File: src/rtl/mult_div_unit.sv
// mult_div_unit: iterative MULT/MULTU/DIV/DIVU engine that also owns the HI/LO registers.
// Latency: WIDTH+2 cycles from the start edge to the done pulse (2 cycles for a skipped divide-by-zero).
// Backpressure: none queued; start is honoured only while idle, otherwise dropped (busy tells the caller).
//
// Ports:
//   clock, reset           rising-edge clock, synchronous active-high reset
//   start, op, a, b        launch request, opcode (00 MULT, 01 MULTU, 10 DIV, 11 DIVU), operands
//   hi_wr, lo_wr, wdata    MTHI/MTLO writes, honoured only while idle and not starting
//   busy, done, div_zero   in-progress flag, one-cycle completion pulse, divide-by-zero pulse
//   hi, lo                 architectural HI/LO (product high/low, remainder/quotient)
//
// Optional feature: define MULT_DIV_DIVZERO_EN to short-circuit DIV/DIVU by zero straight to FIX,
// leaving hi/lo untouched and pulsing div_zero with done. Without it div_zero is tied low and a
// divide by zero runs the full iteration count.
module mult_div_unit #(
    parameter int WIDTH = 32
) (
    input  logic             clock,
    input  logic             reset,
    input  logic             start,
    input  logic [1:0]       op,
    input  logic [WIDTH-1:0] a,
    input  logic [WIDTH-1:0] b,
    input  logic             hi_wr,
    input  logic             lo_wr,
    input  logic [WIDTH-1:0] wdata,
    output logic             busy,
    output logic             done,
    output logic [WIDTH-1:0] hi,
    output logic [WIDTH-1:0] lo,
    output logic             div_zero
);

    localparam int CW = $clog2(WIDTH + 1);

    typedef enum logic [1:0] {
        S_IDLE = 2'd0,
        S_RUN  = 2'd1,
        S_FIX  = 2'd2
    } state_t;

    state_t               state_q, state_d;
    logic [CW-1:0]        cnt_q, cnt_d;
    logic [2*WIDTH-1:0]   acc_q, acc_d;     // mult: {partial hi, multiplier}; div: {remainder, quotient}
    logic [WIDTH-1:0]     opnd_q, opnd_d;   // multiplicand or divisor magnitude
    logic                 is_div_q, is_div_d;
    logic                 neg_res_q, neg_res_d;
    logic                 neg_rem_q, neg_rem_d;
    logic [WIDTH-1:0]     hi_q, hi_d;
    logic [WIDTH-1:0]     lo_q, lo_d;
    logic                 done_q, done_d;

    // Operand decode and magnitudes (unsigned ops never count as negative)
    logic                 in_signed, in_div, a_neg, b_neg;
    logic [WIDTH-1:0]     a_mag, b_mag;

    assign in_signed = ~op[0];
    assign in_div    = op[1];
    assign a_neg     = in_signed & a[WIDTH-1];
    assign b_neg     = in_signed & b[WIDTH-1];
    assign a_mag     = a_neg ? (~a + 1'b1) : a;
    assign b_mag     = b_neg ? (~b + 1'b1) : b;

    // One shift-add multiply step: add multiplicand to the upper half when the
    // current multiplier LSB is set, then shift the whole accumulator right.
    logic [WIDTH:0]       mul_sum;
    logic [2*WIDTH-1:0]   mul_next;

    assign mul_sum  = {1'b0, acc_q[2*WIDTH-1:WIDTH]} + (acc_q[0] ? {1'b0, opnd_q} : '0);
    assign mul_next = {mul_sum, acc_q[WIDTH-1:1]};

    // One restoring divide step: shift the next dividend bit into the remainder,
    // trial-subtract the divisor, keep the difference only if it did not go negative.
    // With a zero divisor every trial succeeds, so the quotient fills with ones and the
    // remainder ends up holding the dividend magnitude.
    logic [WIDTH:0]       div_shift, div_diff;
    logic [2*WIDTH-1:0]   div_next;

    assign div_shift = {acc_q[2*WIDTH-1:WIDTH], acc_q[WIDTH-1]};
    assign div_diff  = div_shift - {1'b0, opnd_q};
    assign div_next  = div_diff[WIDTH] ? {div_shift[WIDTH-1:0], acc_q[WIDTH-2:0], 1'b0}
                                       : {div_diff[WIDTH-1:0],  acc_q[WIDTH-2:0], 1'b1};

    // Sign fix-up applied in FIX
    logic [2*WIDTH-1:0]   prod_fix;
    logic [WIDTH-1:0]     quo_raw, rem_raw, quo_fix, rem_fix;

    assign quo_raw  = acc_q[WIDTH-1:0];
    assign rem_raw  = acc_q[2*WIDTH-1:WIDTH];
    assign prod_fix = neg_res_q ? (~acc_q + 1'b1) : acc_q;
    assign quo_fix  = neg_res_q ? (~quo_raw + 1'b1) : quo_raw;
    assign rem_fix  = neg_rem_q ? (~rem_raw + 1'b1) : rem_raw;

`ifdef MULT_DIV_DIVZERO_EN
    logic skip_q, skip_d;
    logic dz_q, dz_d;
`endif

    always_comb begin
        state_d   = state_q;
        cnt_d     = cnt_q;
        acc_d     = acc_q;
        opnd_d    = opnd_q;
        is_div_d  = is_div_q;
        neg_res_d = neg_res_q;
        neg_rem_d = neg_rem_q;
        hi_d      = hi_q;
        lo_d      = lo_q;
        done_d    = 1'b0;
`ifdef MULT_DIV_DIVZERO_EN
        skip_d    = skip_q;
        dz_d      = 1'b0;
`endif
        case (state_q)
            S_IDLE: begin
                if (start) begin
                    // start beats a simultaneous MTHI/MTLO; the write is dropped
                    cnt_d     = CW'(WIDTH);
                    acc_d     = in_div ? {{WIDTH{1'b0}}, a_mag} : {{WIDTH{1'b0}}, b_mag};
                    opnd_d    = in_div ? b_mag : a_mag;
                    is_div_d  = in_div;
                    neg_res_d = a_neg ^ b_neg;
                    neg_rem_d = a_neg;
                    state_d   = S_RUN;
`ifdef MULT_DIV_DIVZERO_EN
                    skip_d    = in_div && (b == '0);
                    if (in_div && (b == '0)) begin
                        state_d = S_FIX;
                    end
`endif
                end else begin
                    if (hi_wr) hi_d = wdata;
                    if (lo_wr) lo_d = wdata;
                end
            end
            S_RUN: begin
                acc_d = is_div_q ? div_next : mul_next;
                cnt_d = cnt_q - CW'(1);
                if (cnt_q == CW'(1)) begin
                    state_d = S_FIX;
                end
            end
            S_FIX: begin
                state_d = S_IDLE;
                done_d  = 1'b1;
`ifdef MULT_DIV_DIVZERO_EN
                if (skip_q) begin
                    dz_d = 1'b1;
                end else
`endif
                if (is_div_q) begin
                    lo_d = quo_fix;
                    hi_d = rem_fix;
                end else begin
                    hi_d = prod_fix[2*WIDTH-1:WIDTH];
                    lo_d = prod_fix[WIDTH-1:0];
                end
            end
            default: state_d = S_IDLE;
        endcase
    end

    always_ff @(posedge clock) begin
        if (reset) begin
            state_q   <= S_IDLE;
            cnt_q     <= '0;
            acc_q     <= '0;
            opnd_q    <= '0;
            is_div_q  <= 1'b0;
            neg_res_q <= 1'b0;
            neg_rem_q <= 1'b0;
            hi_q      <= '0;
            lo_q      <= '0;
            done_q    <= 1'b0;
`ifdef MULT_DIV_DIVZERO_EN
            skip_q    <= 1'b0;
            dz_q      <= 1'b0;
`endif
        end else begin
            state_q   <= state_d;
            cnt_q     <= cnt_d;
            acc_q     <= acc_d;
            opnd_q    <= opnd_d;
            is_div_q  <= is_div_d;
            neg_res_q <= neg_res_d;
            neg_rem_q <= neg_rem_d;
            hi_q      <= hi_d;
            lo_q      <= lo_d;
            done_q    <= done_d;
`ifdef MULT_DIV_DIVZERO_EN
            skip_q    <= skip_d;
            dz_q      <= dz_d;
`endif
        end
    end

    assign busy = (state_q == S_RUN) || (state_q == S_FIX);
    assign done = done_q;
    assign hi   = hi_q;
    assign lo   = lo_q;
`ifdef MULT_DIV_DIVZERO_EN
    assign div_zero = dz_q;
`else
    assign div_zero = 1'b0;
`endif

endmodule

File: config.mk
export PLATFORM = asap7
export DESIGN_NAME = mult_div_unit
export DESIGN_NICKNAME = d
export VERILOG_FILES = /design/src/rtl/mult_div_unit.sv
export SDC_FILE = /design/constraint.sdc
export NUM_CORES = 1
export LEC_CHECK = 0
export BUFFER_PORTS_ARGS = -buffer_cell BUFx2_ASAP7_75t_R
export CAP_MARGIN = 25
export CORE_MARGIN = 0.5
export CORE_UTILIZATION = 40
export CORNER = TC
export DETAILED_ROUTE_END_ITERATION = 16
export GPL_ROUTABILITY_DRIVEN = 0
export PLACE_DENSITY = 0.62
export RECOVER_POWER = 100
export REMOVE_ABC_BUFFERS = 1
export SYNTH_ARGS = -nofsm -noshare
export SYNTH_HDL_FRONTEND = slang
export SYNTH_SLANG_ARGS = --single-unit
File: constraint.sdc
# times in ps, capacitances in fF
create_clock -name clock -period 590 [get_ports clock]
set_clock_uncertainty 20 [all_clocks]
set_input_delay 118 -clock clock [delete_from_list [all_inputs] [get_ports clock]]
set_output_delay 118 -clock clock [all_outputs]
set_load 5 [all_outputs]
==> flow_metrics.py, run 1 <==
metrics = {
    "sta": {
        "fmax_mhz": 1790,
        "max-slew-margin-rel_pct": 0.336,
        "final.period_utilization_pct": 94.8,
        "slew_violations": 0,
        "setup_viol": 0,
        "hold_viol": 0,
        "rsz0062_at_grt": "no",
        "period_needed_ps": 559,
        "tightest_slew_ps": 319,
        "holdWs_ps": 38.6,
    },
    "routing": {
        "firstDrtPassIters": 6,
        "initialDrtViolationCount": 552,
        "ant_nets": 0,
        "vias": 22500,
        "drcViolationCount": 0,
        "wl_um": 7980,
        "vias_per_cell": 8.66,
        "avgRoutedWirePerCell_um": 3.07,
    },
    "floorplanning": {
        "die_x_um": 26.9,
        "die_h_um": 26.9,
        "start_util_pct": 40.5,
        "io_pins": 170,
        "die-area_um2": 723,
        "rows": 95,
        "core-area_um2": 662,
    },
    "setup_path": {
        "crit_top_cell": "AO21x1",
        "start_kind": "register",
        "endpoint_kind": "register",
        "cp.buffers_inverters": 2,
        "cp.required_ps": 638,
        "worst-path-max-fanout": 55,
        "worstSetupPathType": "reg -> reg",
        "cp_data_arrival_time_ps": 607,
        "path_cells": "BUFx10 > BUFx2 > NOR2x1 > XNOR2x2 > AO32x1 > AO21x1 > AOI211x1 > OAI21x1 > AO21x1 > XOR2x2 > AND2x2 > AO221x1",
        "critPathMaxStageDelay_ps": 77,
        "slowest_stage": "BUFx2",
        "critPathTopFamily": "compound AO/OA/AOI/OAI gates",
    },
    "clocking": {
        "cts-buffers-inserted": 17,
        "hold_buffers": 0,
        "cts.reportedPaths.clkPinSlew_ps": 14,
        "cts_resized": 0,
        "root_buffer": "BUFx8",
        "clockBufferDepth": 2,
        "htree_levels": 4,
        "insertion_delay_ps": 86,
        "cts_tree": "done",
        "cts_sinks": 172,
        "post-cts-setup-buffers": 0,
    },
    "layout": {
        "regArea_um2": 50.2,
        "drive_gt1_share_pct": 46.5,
        "fillers": 3382,
        "nets": 2453,
        "postLayoutCellArea_um2": 289,
        "multi_input_area_um2": 196,
        "num_antenna_cells": 0,
        "area_growth_pct": 7.94,
    },
    "logic_synthesis": {
        "synthCells": 2268,
        "synth.avg_cell_area_um2": 0.118,
        "synth-seq-area-share_pct": 18.7,
        "synth_common_cells": "200 x XNOR2x2, 176 x AO21x1, 172 x BUFx2, 172 x DFFHQNx1, 172 x INVx1",
        "synthArstFlopShare_pct": 0,
        "netlist.area_leader.share_pct": 18.7,
        "synth_top_area_cell": "DFFHQNx1",
        "synth_area_leaders": "DFFHQNx1 19%, XNOR2x2 12%, OA211x2 7.3%, AO21x1 5.7%, NAND2x1 5.3%",
        "synth_ff_type": "DFFHQNx1",
        "ys_warn_count": 1,
        "synth_area_um2": 268,
        "ys_ff_latch": 172,
        "synth_cell_type_count": 46,
        "yosysMostFrequentCell": "XNOR2x2",
    },
    "outcome": {
        "status": "finished clean",
    },
    "power_and_ir_drop": {
        "ir_worst_vdd_mv": 2.72,
        "net-switching-power_w": 0.000468,
        "internal_power_w": 0.000898,
        "clkPwrFrac_pct": 30.9,
        "p_comb_share_pct": 38.4,
        "seq_power_share_pct": 30.7,
        "switching_share_pct": 34.2,
        "leakage_nw": 280,
        "p_per_area_nw_per_um2": 4720,
    },
    "hold_path": {
        "hold_path.class": "reg -> reg",
    },
    "grt": {
        "grt_max_degree": 83,
        "overflow": 0,
        "grt_first_pass_wirelength_um": 11500,
        "grt_pass1_vias": 19400,
        "grt_usage_pct": 12.9,
    },
    "place": {
        "dp_hpwl_um": 6180,
        "post_dp_cell_area_um2": 281,
        "portBuffers": 168,
    },
    "run": {
        "maxCapViolations": 0,
    },
}
==> worst reg2reg max path: cells and delay by family (launching register included) <==
family | cells | stage delay, ps
and+or+nand+nor | 2 | 47
xor gates and xnor gates | 2 | 76
AOI/OAI and AO/OA | 6 | 175
buffers and inverters | 2 | 164
DFF | 1 | 63
==> path summary, 6_finish.rpt <==
check / startpoint / endpoint / slack, ps / cells past startpoint
setup / recovery: acc_q[0] / acc_q[61] / 31 / 12
setup reg to reg: acc_q[0] / acc_q[61] / 31 / 12
hold / removal: hi[29] / hi[29] / 39 / 1
hold reg to reg: hi[29] / hi[29] / 39 / 1
==> flip-flops by register name, summed over array words and instances, names as in the netlist <==
name       count
acc_q         64
state_q        2
lo            32
neg_res_q      1
is_div_q       1
hi            32
cnt_q          6
neg_rem_q      1
opnd_q        32
done           1
==> cell usage in the layout (no fill, tap or decap), types with 22 or more instances in the layout <==
cell,count
OAI21x1,30
AND2x2,160
AO32x1,48
AO22x1,37
AND4x1,42
BUFx2,176
OR3x1,89
AO221x1,22
BUFx3,70
DFFHQNx1,169
OR2x2,44
OA21x2,114
AND3x1,85
AOI211x1,48
XOR2x2,55
INVx1,172
OA211x2,168
MAJx2,30
XNOR2x2,200
NOR2x1,98
NAND2x1,163
AO21x1,176
==> layer usage <==
layer / up-vias / GRT usage (%) / wire, µm / part of all wire (%)
M7: - / 0.00768 / 0 / 0
M6: 0 / 0 / 0 / 0
M5: 0 / 2.63 / 190 / 2.4
M4: 179 / 3.11 / 892 / 11
M3: 1674 / 25.8 / 3860 / 48
M2: 12500 / 31.1 / 3040 / 38
M1: 8166 / - / - / -
==> stage by stage <==
stage	power, W	cells	util (%)	TNS (ps)	setup slack [ps]
after floorplan	0.000835	2080	-	-8383	-226
after global placement	0.000945	2567	42.4	0	17.0
after detailed placement	0.000947	2567	42.4	0	17.2
after CTS	0.00136	2599	43.7	0	52.4
after global routing	0.00140	2599	43.7	0	21.8
final	0.00137	2599	43.7	0	30.5
==> logic make-up after synthesis <==
family	after synthesis	synth area share, %
other	1	0.0163
DFF	172	18.7
AOI/OAI and AO/OA	717	31.4
buffers and inverters	360	8.03
and+or+nand+nor	715	23.9
xor gates and xnor gates	271	16.3
adders and majority gates	32	1.62
==> power by group through the flow <==
stage                     Clock, W  Sequential (W)  Combinational [W]
after floorplan                  0        0.000439           0.000396
final                     0.000422        0.000419           0.000525
after global placement           0        0.000428           0.000516
after detailed placement         0        0.000429           0.000519
after global routing      0.000436        0.000420           0.000542
after CTS                 0.000424        0.000419           0.000520
==> cell type report <==
class,count,area share (%)
multi-input combinational,1735,67.9
sequential,172,17.3
timing repair buffer,249,6.77
inverter,172,2.60
tap,238,2.40
clock buffer,22,2.30
clock inverter,10,0.720
tie,1,0.0151
(Power assumes the default switching activity.)
==> inputs of run 2 (changes only) <==
ABC_AREA = 1   (was unset)
REMOVE_ABC_BUFFERS = unset   (was 1)
==> run 2 against run 1 <==
Against the previous run:
- die area increased by 12%
- clock power decreased by 6.2%
- synthesized area increased by 12%
- critical path depth decreased by 4
- synthesized cell count increased by 24%
- worst setup slack improved by 28 ps
==> flow_metrics.py, run 2 <==
metrics = {
    "logic_synthesis": {
        "ys_ff_latch": 172,
        "synthArstFlopShare_pct": 0,
        "synth_ff_type": "DFFHQNx1",
        "ys_warn_count": 1,
        "synth_area_leaders": "DFFHQNx1 17%, AOI21x1 10%, AO21x1 8.9%, NOR2x1 8.1%, OAI21x1 7.3%",
        "synth.avg_cell_area_um2": 0.107,
        "synth_nets": 2922,
        "netlist.area_leader.share_pct": 16.6,
        "synth_top_area_cell": "DFFHQNx1",
        "synth_cell_type_count": 46,
        "synth-seq-area-share_pct": 16.6,
        "synth_area_um2": 301,
        "synth_common_cells": "369 x INVx1, 308 x AO21x1, 279 x NOR2x1, 265 x AOI21x1, 222 x NAND2x1",
        "yosysMostFrequentCell": "INVx1",
        "synthCells": 2817,
    },
    "floorplanning": {
        "core-area_um2": 747,
        "rows": 101,
        "die_h_um": 28.5,
        "die-area_um2": 809,
        "start_util_pct": 40.4,
        "io_pins": 170,
        "die_x_um": 28.5,
    },
    "routing": {
        "wl_m3_um": 4430,
        "dr.max_layer_used": "M5",
        "initialDrtViolationCount": 517,
        "wl_um": 8930,
        "vias_per_cell": 7.96,
        "vias": 25100,
        "drcViolationCount": 0,
        "wl_m4_um": 859,
        "firstDrtPassIters": 5,
        "avgRoutedWirePerCell_um": 2.84,
        "wirelength_m2_um": 3450,
        "ant_nets": 0,
    },
    "sta": {
        "fmax_mhz": 1880,
        "slew_violations": 0,
        "setup_viol": 0,
        "period_needed_ps": 531,
        "setup_tns_ps": 0,
        "tightest_slew_ps": 292,
        "final.period_utilization_pct": 90.0,
        "hold_viol": 0,
        "max-slew-margin-rel_pct": 8.64,
        "rsz0062_at_grt": "no",
    },
    "place": {
        "dp_hpwl_um": 7360,
        "portBuffers": 168,
    },
    "clocking": {
        "cts_sinks": 172,
        "cts_resized": 0,
        "cts-buffers-inserted": 17,
        "cts.reportedPaths.clkPinSlew_ps": 17,
        "post-cts-setup-buffers": 0,
        "root_buffer": "BUFx8",
        "hold_buffers": 0,
        "cts_tree": "done",
        "insertion_delay_ps": 90,
        "clockBufferDepth": 2,
        "htree_levels": 4,
    },
    "setup_path": {
        "crit_top_cell": "AND2x2",
        "endpoint_kind": "register",
        "worstSetupPathType": "reg -> reg",
        "start_kind": "register",
        "critPathMaxStageDelay_ps": 131,
        "path_cells": "INVx1 > NOR2x1 > INVx2 > BUFx2 > AND2x2 > AND2x2 > AO21x1 > AO22x1",
        "slowest_stage": "BUFx2",
        "worst-path-max-fanout": 65,
        "cp_data_arrival_time_ps": 581,
        "cp.required_ps": 640,
    },
    "layout": {
        "area_growth_pct": 6.02,
        "num_antenna_cells": 0,
        "nets": 2990,
        "largest_reg_flops": 64,
        "final_common_cell": "INVx1",
        "fillers": 3930,
        "drive_gt1_share_pct": 25.5,
        "final_core_util_pct": 42.8,
        "final_cell_mix": "365 x INVx1, 308 x AO21x1, 279 x NOR2x1",
        "largest_register": "acc_q",
    },
    "power_and_ir_drop": {
        "ir_worst_vdd_mv": 2.17,
        "switching_share_pct": 41.1,
        "leakage_nw": 288,
        "p_comb_share_pct": 46.1,
        "p_per_area_nw_per_um2": 4760,
        "clkPwrFrac_pct": 26.1,
        "seq_power_share_pct": 27.8,
        "net-switching-power_w": 0.000624,
        "internal_power_w": 0.000895,
    },
    "grt": {
        "overflow": 0,
        "grt_max_degree": 109,
        "grt_usage_pct": 13.1,
        "grt_pass1_vias": 22000,
        "grt_first_pass_wirelength_um": 12900,
    },
    "run": {
        "maxCapViolations": 0,
    },
    "hold_path": {
        "hold_path.class": "in -> reg",
    },
    "outcome": {
        "status": "finished clean",
    },
}
## run 2: changes by cell type after synthesis, sizes merged, moves of 28 or more
cell / before / now
AO32: 48 / 7
NAND2: 163 / 241
OAI21: 30 / 189
BUF: 188 / 156
AO21: 176 / 308
NOR2: 98 / 288
AOI21: 19 / 265
XNOR2: 216 / 53
OR2: 44 / 15
INV: 172 / 375
OA211: 168 / 4
AND2: 160 / 188
XOR2: 55 / 88
## run 2: worst paths after layout
path / from / cells after the start / slack (ps) / end
setup / recovery: state_q[0] / 8 / 59 / lo[12]
hold / removal: wdata[29] / 3 / 43 / hi[29]
hold reg to reg: hi[0] / 1 / 44 / hi[0]
setup reg to reg: state_q[0] / 8 / 59 / lo[12]
## run 2: metrics by stage
step | area, µm² | setup slack, ps | total power, W | hold WS, ps | cells
floorplan | 301 | 144 | 0.00103 | 36.5 | 2817
global placement | 312 | 95.9 | 0.00112 | 42.2 | 3119
detailed placement | 312 | 97.2 | 0.00112 | 42.4 | 3119
CTS | 320 | 87.7 | 0.00151 | 43.0 | 3151
global route | 320 | 43.9 | 0.00156 | 39.7 | 3151
finish | 320 | 58.7 | 0.00152 | 42.8 | 3151
## run 2: per-layer routing
metal	vias to the layer above	GRT usage, %
M7	-	0
M6	0	0
M5	0	1.92
M4	179	3.03
M3	1666	27.3
M2	13800	31.0
M1	9430	-
## run 2: cell type report
cell class	instances	area, µm²	share of cell area (%)
tap	253	7.38	2.31
timing repair buffer	205	15.7	4.92
tie	1	0.0437	0.0137
sequential	172	50.2	15.7
clock buffer	21	5.96	1.87
inverter	375	16.5	5.18
multi-input combinational	2113	222	69.3
clock inverter	11	2.17	0.680
## run 2: kinds of logic (layout without fill, tap and decap cells)
family	after synthesis	count (layout)	share of synthesized area, %
and+or+nand+nor	997	997	30.7
adders and majority gates	7	7	0.353
AOI/OAI and AO/OA	968	968	34.9
buffers and inverters	531	612	9.85
DFF	172	172	16.6
xor gates and xnor gates	141	141	7.53
other	1	1	0.0145
## run 2: power by group through the flow
stage / clock (W) / combinational [W] / sequential, W
final: 0.000396 / 0.000701 / 0.000423
after global routing: 0.000406 / 0.000724 / 0.000425
after detailed placement: 0 / 0.000691 / 0.000433
after global placement: 0 / 0.000688 / 0.000433
after floorplan: 0 / 0.000610 / 0.000418
after CTS: 0.000397 / 0.000693 / 0.000423
## run 2: worst max-delay path: cells and delay by family (launching register included)
family	cells	cell delay, ps
compound gates	2	39
buf+inv	3	207
flops	1	79
simple gates	3	149
==> inputs of run 3 (changes only) <==
CTS_BUF_LIST = BUFx2_ASAP7_75t_R BUFx4_ASAP7_75t_R BUFx8_ASAP7_75t_R   (was unset)
==> run 3 against run 2 <==
Against the previous run:
- register-to-register slack is essentially flat
- largest power group unchanged
- non-clock buffer count is the same
- sequential power is essentially flat
- global-route usage is essentially flat
- critical path type unchanged
- routed wire length grew 0.11%
- critical endpoint is now lo[8]
- die area is the same
- largest cell class unchanged
- final area shrank 0.84%
- critical path depth is the same
- sequential share of layout area grew 0.13 points
- worst setup slack gained 0.15 ps
- maximum frequency is essentially flat
- via count grew 0.49%
==> flow_metrics.py, run 3 (synthesis results as in run 2) <==
metrics = {
    "floorplanning": {
        "die-area_um2": 809,
        "start_util_pct": 40.4,
        "io_pins": 170,
        "die_x_um": 28.5,
        "die_h_um": 28.5,
        "rows": 101,
        "core-area_um2": 747,
    },
    "routing": {
        "firstDrtPassIters": 4,
        "drcViolationCount": 0,
        "avgRoutedWirePerCell_um": 2.84,
        "vias": 25200,
        "vias_per_cell": 8.00,
        "wl_um": 8940,
        "ant_nets": 0,
        "initialDrtViolationCount": 529,
    },
    "power_and_ir_drop": {
        "internal_power_w": 0.000783,
        "p_per_area_nw_per_um2": 4380,
        "seq_power_share_pct": 30.3,
        "clkPwrFrac_pct": 19.2,
        "ir_worst_vdd_mv": 2.06,
        "switching_share_pct": 43.6,
        "leakage_nw": 283,
        "p_comb_share_pct": 50.5,
        "net-switching-power_w": 0.000605,
    },
    "setup_path": {
        "crit_top_cell": "AND2x2",
        "critPathMaxStageDelay_ps": 131,
        "start_kind": "register",
        "r2r_cells": 8,
        "cp_data_arrival_time_ps": 567,
        "worst-path-max-fanout": 65,
        "worstSetupPathType": "reg -> reg",
        "slowest_stage": "BUFx2",
        "path_cells": "INVx1 > NOR2x1 > INVx2 > BUFx2 > AND2x2 > AND2x2 > AO21x1 > AO22x1",
        "endpoint_kind": "register",
        "cp.required_ps": 626,
    },
    "layout": {
        "nets": 2990,
        "final_common_cell": "INVx1",
        "num_antenna_cells": 0,
        "final_core_util_pct": 42.4,
        "largest_reg_flops": 64,
        "drive_gt1_share_pct": 25.5,
        "largest_register": "acc_q",
        "final_cell_mix": "365 x INVx1, 308 x AO21x1, 279 x NOR2x1",
        "area_growth_pct": 5.13,
    },
    "place": {
        "pre_cts_slack_ps": 97.2,
        "portBuffers": 168,
        "dp_hpwl_um": 7360,
    },
    "sta": {
        "final.period_utilization_pct": 90.0,
        "holdWs_ps": 43.8,
        "slew_violations": 0,
        "fmax_mhz": 1880,
        "tightest_slew_ps": 285,
        "max-slew-margin-rel_pct": 10.8,
        "setup_ws_ps": 58.9,
        "setup_tns_ps": 0,
        "period_needed_ps": 531,
        "hold_viol": 0,
        "setup_viol": 0,
        "rsz0062_at_grt": "no",
    },
    "run": {
        "maxCapViolations": 0,
    },
    "grt": {
        "grt_first_pass_wirelength_um": 12900,
        "overflow": 0,
        "grt_max_degree": 109,
        "grt_usage_pct": 13.1,
        "grt_pass1_vias": 22000,
    },
    "clocking": {
        "hold_buffers": 0,
        "htree_levels": 4,
        "cts_resized": 0,
        "post-cts-setup-buffers": 0,
        "insertion_delay_ps": 71,
        "cts-buffers-inserted": 17,
        "clockBufferDepth": 2,
        "cts_tree": "done",
        "cts.reportedPaths.clkPinSlew_ps": 22,
        "root_buffer": "BUFx8",
        "cts_sinks": 172,
    },
    "hold_path": {
        "hold_path.class": "reg -> reg",
        "hold_depth": 1,
    },
    "outcome": {
        "status": "finished clean",
    },
}
==> run 3: changes by cell type in the layout (fill, tap and decap cells not counted), sizes merged <==
cell / delta
BUF: -1
INV: +1
==> run 3: routing by layer <==
metal | routed length, µm | vias to the layer above | GRT usage, %
M6 | 0 | 0 | 0
M2 | 3460 | 13900 | 31.2
M5 | 196 | 0 | 2.02
M3 | 4430 | 1740 | 27.3
M1 | - | 9429 | -
M7 | 0 | - | 0
M4 | 858 | 185 | 2.66
==> run 3: stage by stage <==
stage	std cells	power (W)	instance area (µm²)
finish	3151	0.00139	317
global route	3151	0.00142	317
CTS	3151	0.00138	317
detailed placement	3119	0.00112	312
global placement	3119	0.00112	312
floorplan	2817	0.00103	301
==> run 3: critical path: cells and delay by family (launching register included) <==
family	cells	cell delay (ps)
AO/OA/AOI/OAI	2	40
buffers and inverters	3	208
flip-flops	1	80
AND/OR/NAND/NOR	3	149
==> run 3: final timing paths <==
kind,startpoint,end,slack [ps]
setup reg to reg,state_q[0],lo[8],59
setup / recovery,state_q[0],lo[8],59
hold / removal,hi[0],hi[0],44
hold reg to reg,hi[0],hi[0],44
==> run 3: power groups by stage <==
stage	logic, W	registers [W]	clock network (W)
after floorplan	0.000610	0.000418	0
after global placement	0.000688	0.000433	0
after detailed placement	0.000691	0.000433	0
after CTS	0.000693	0.000420	0.000266
after global routing	0.000724	0.000422	0.000275
final	0.000701	0.000420	0.000266
==> run 3: area by class of cell <==
cell class,count,area [µm²]
Fill cell,3945,430
Timing Repair Buffer,205,15.7
Multi-Input combinational cell,2113,222
Inverter,375,16.5
Clock buffer,20,3.19
Tie cell,1,0.0437
Sequential cell,172,50.2
Tap cell,253,7.38
Clock inverter,12,2.26
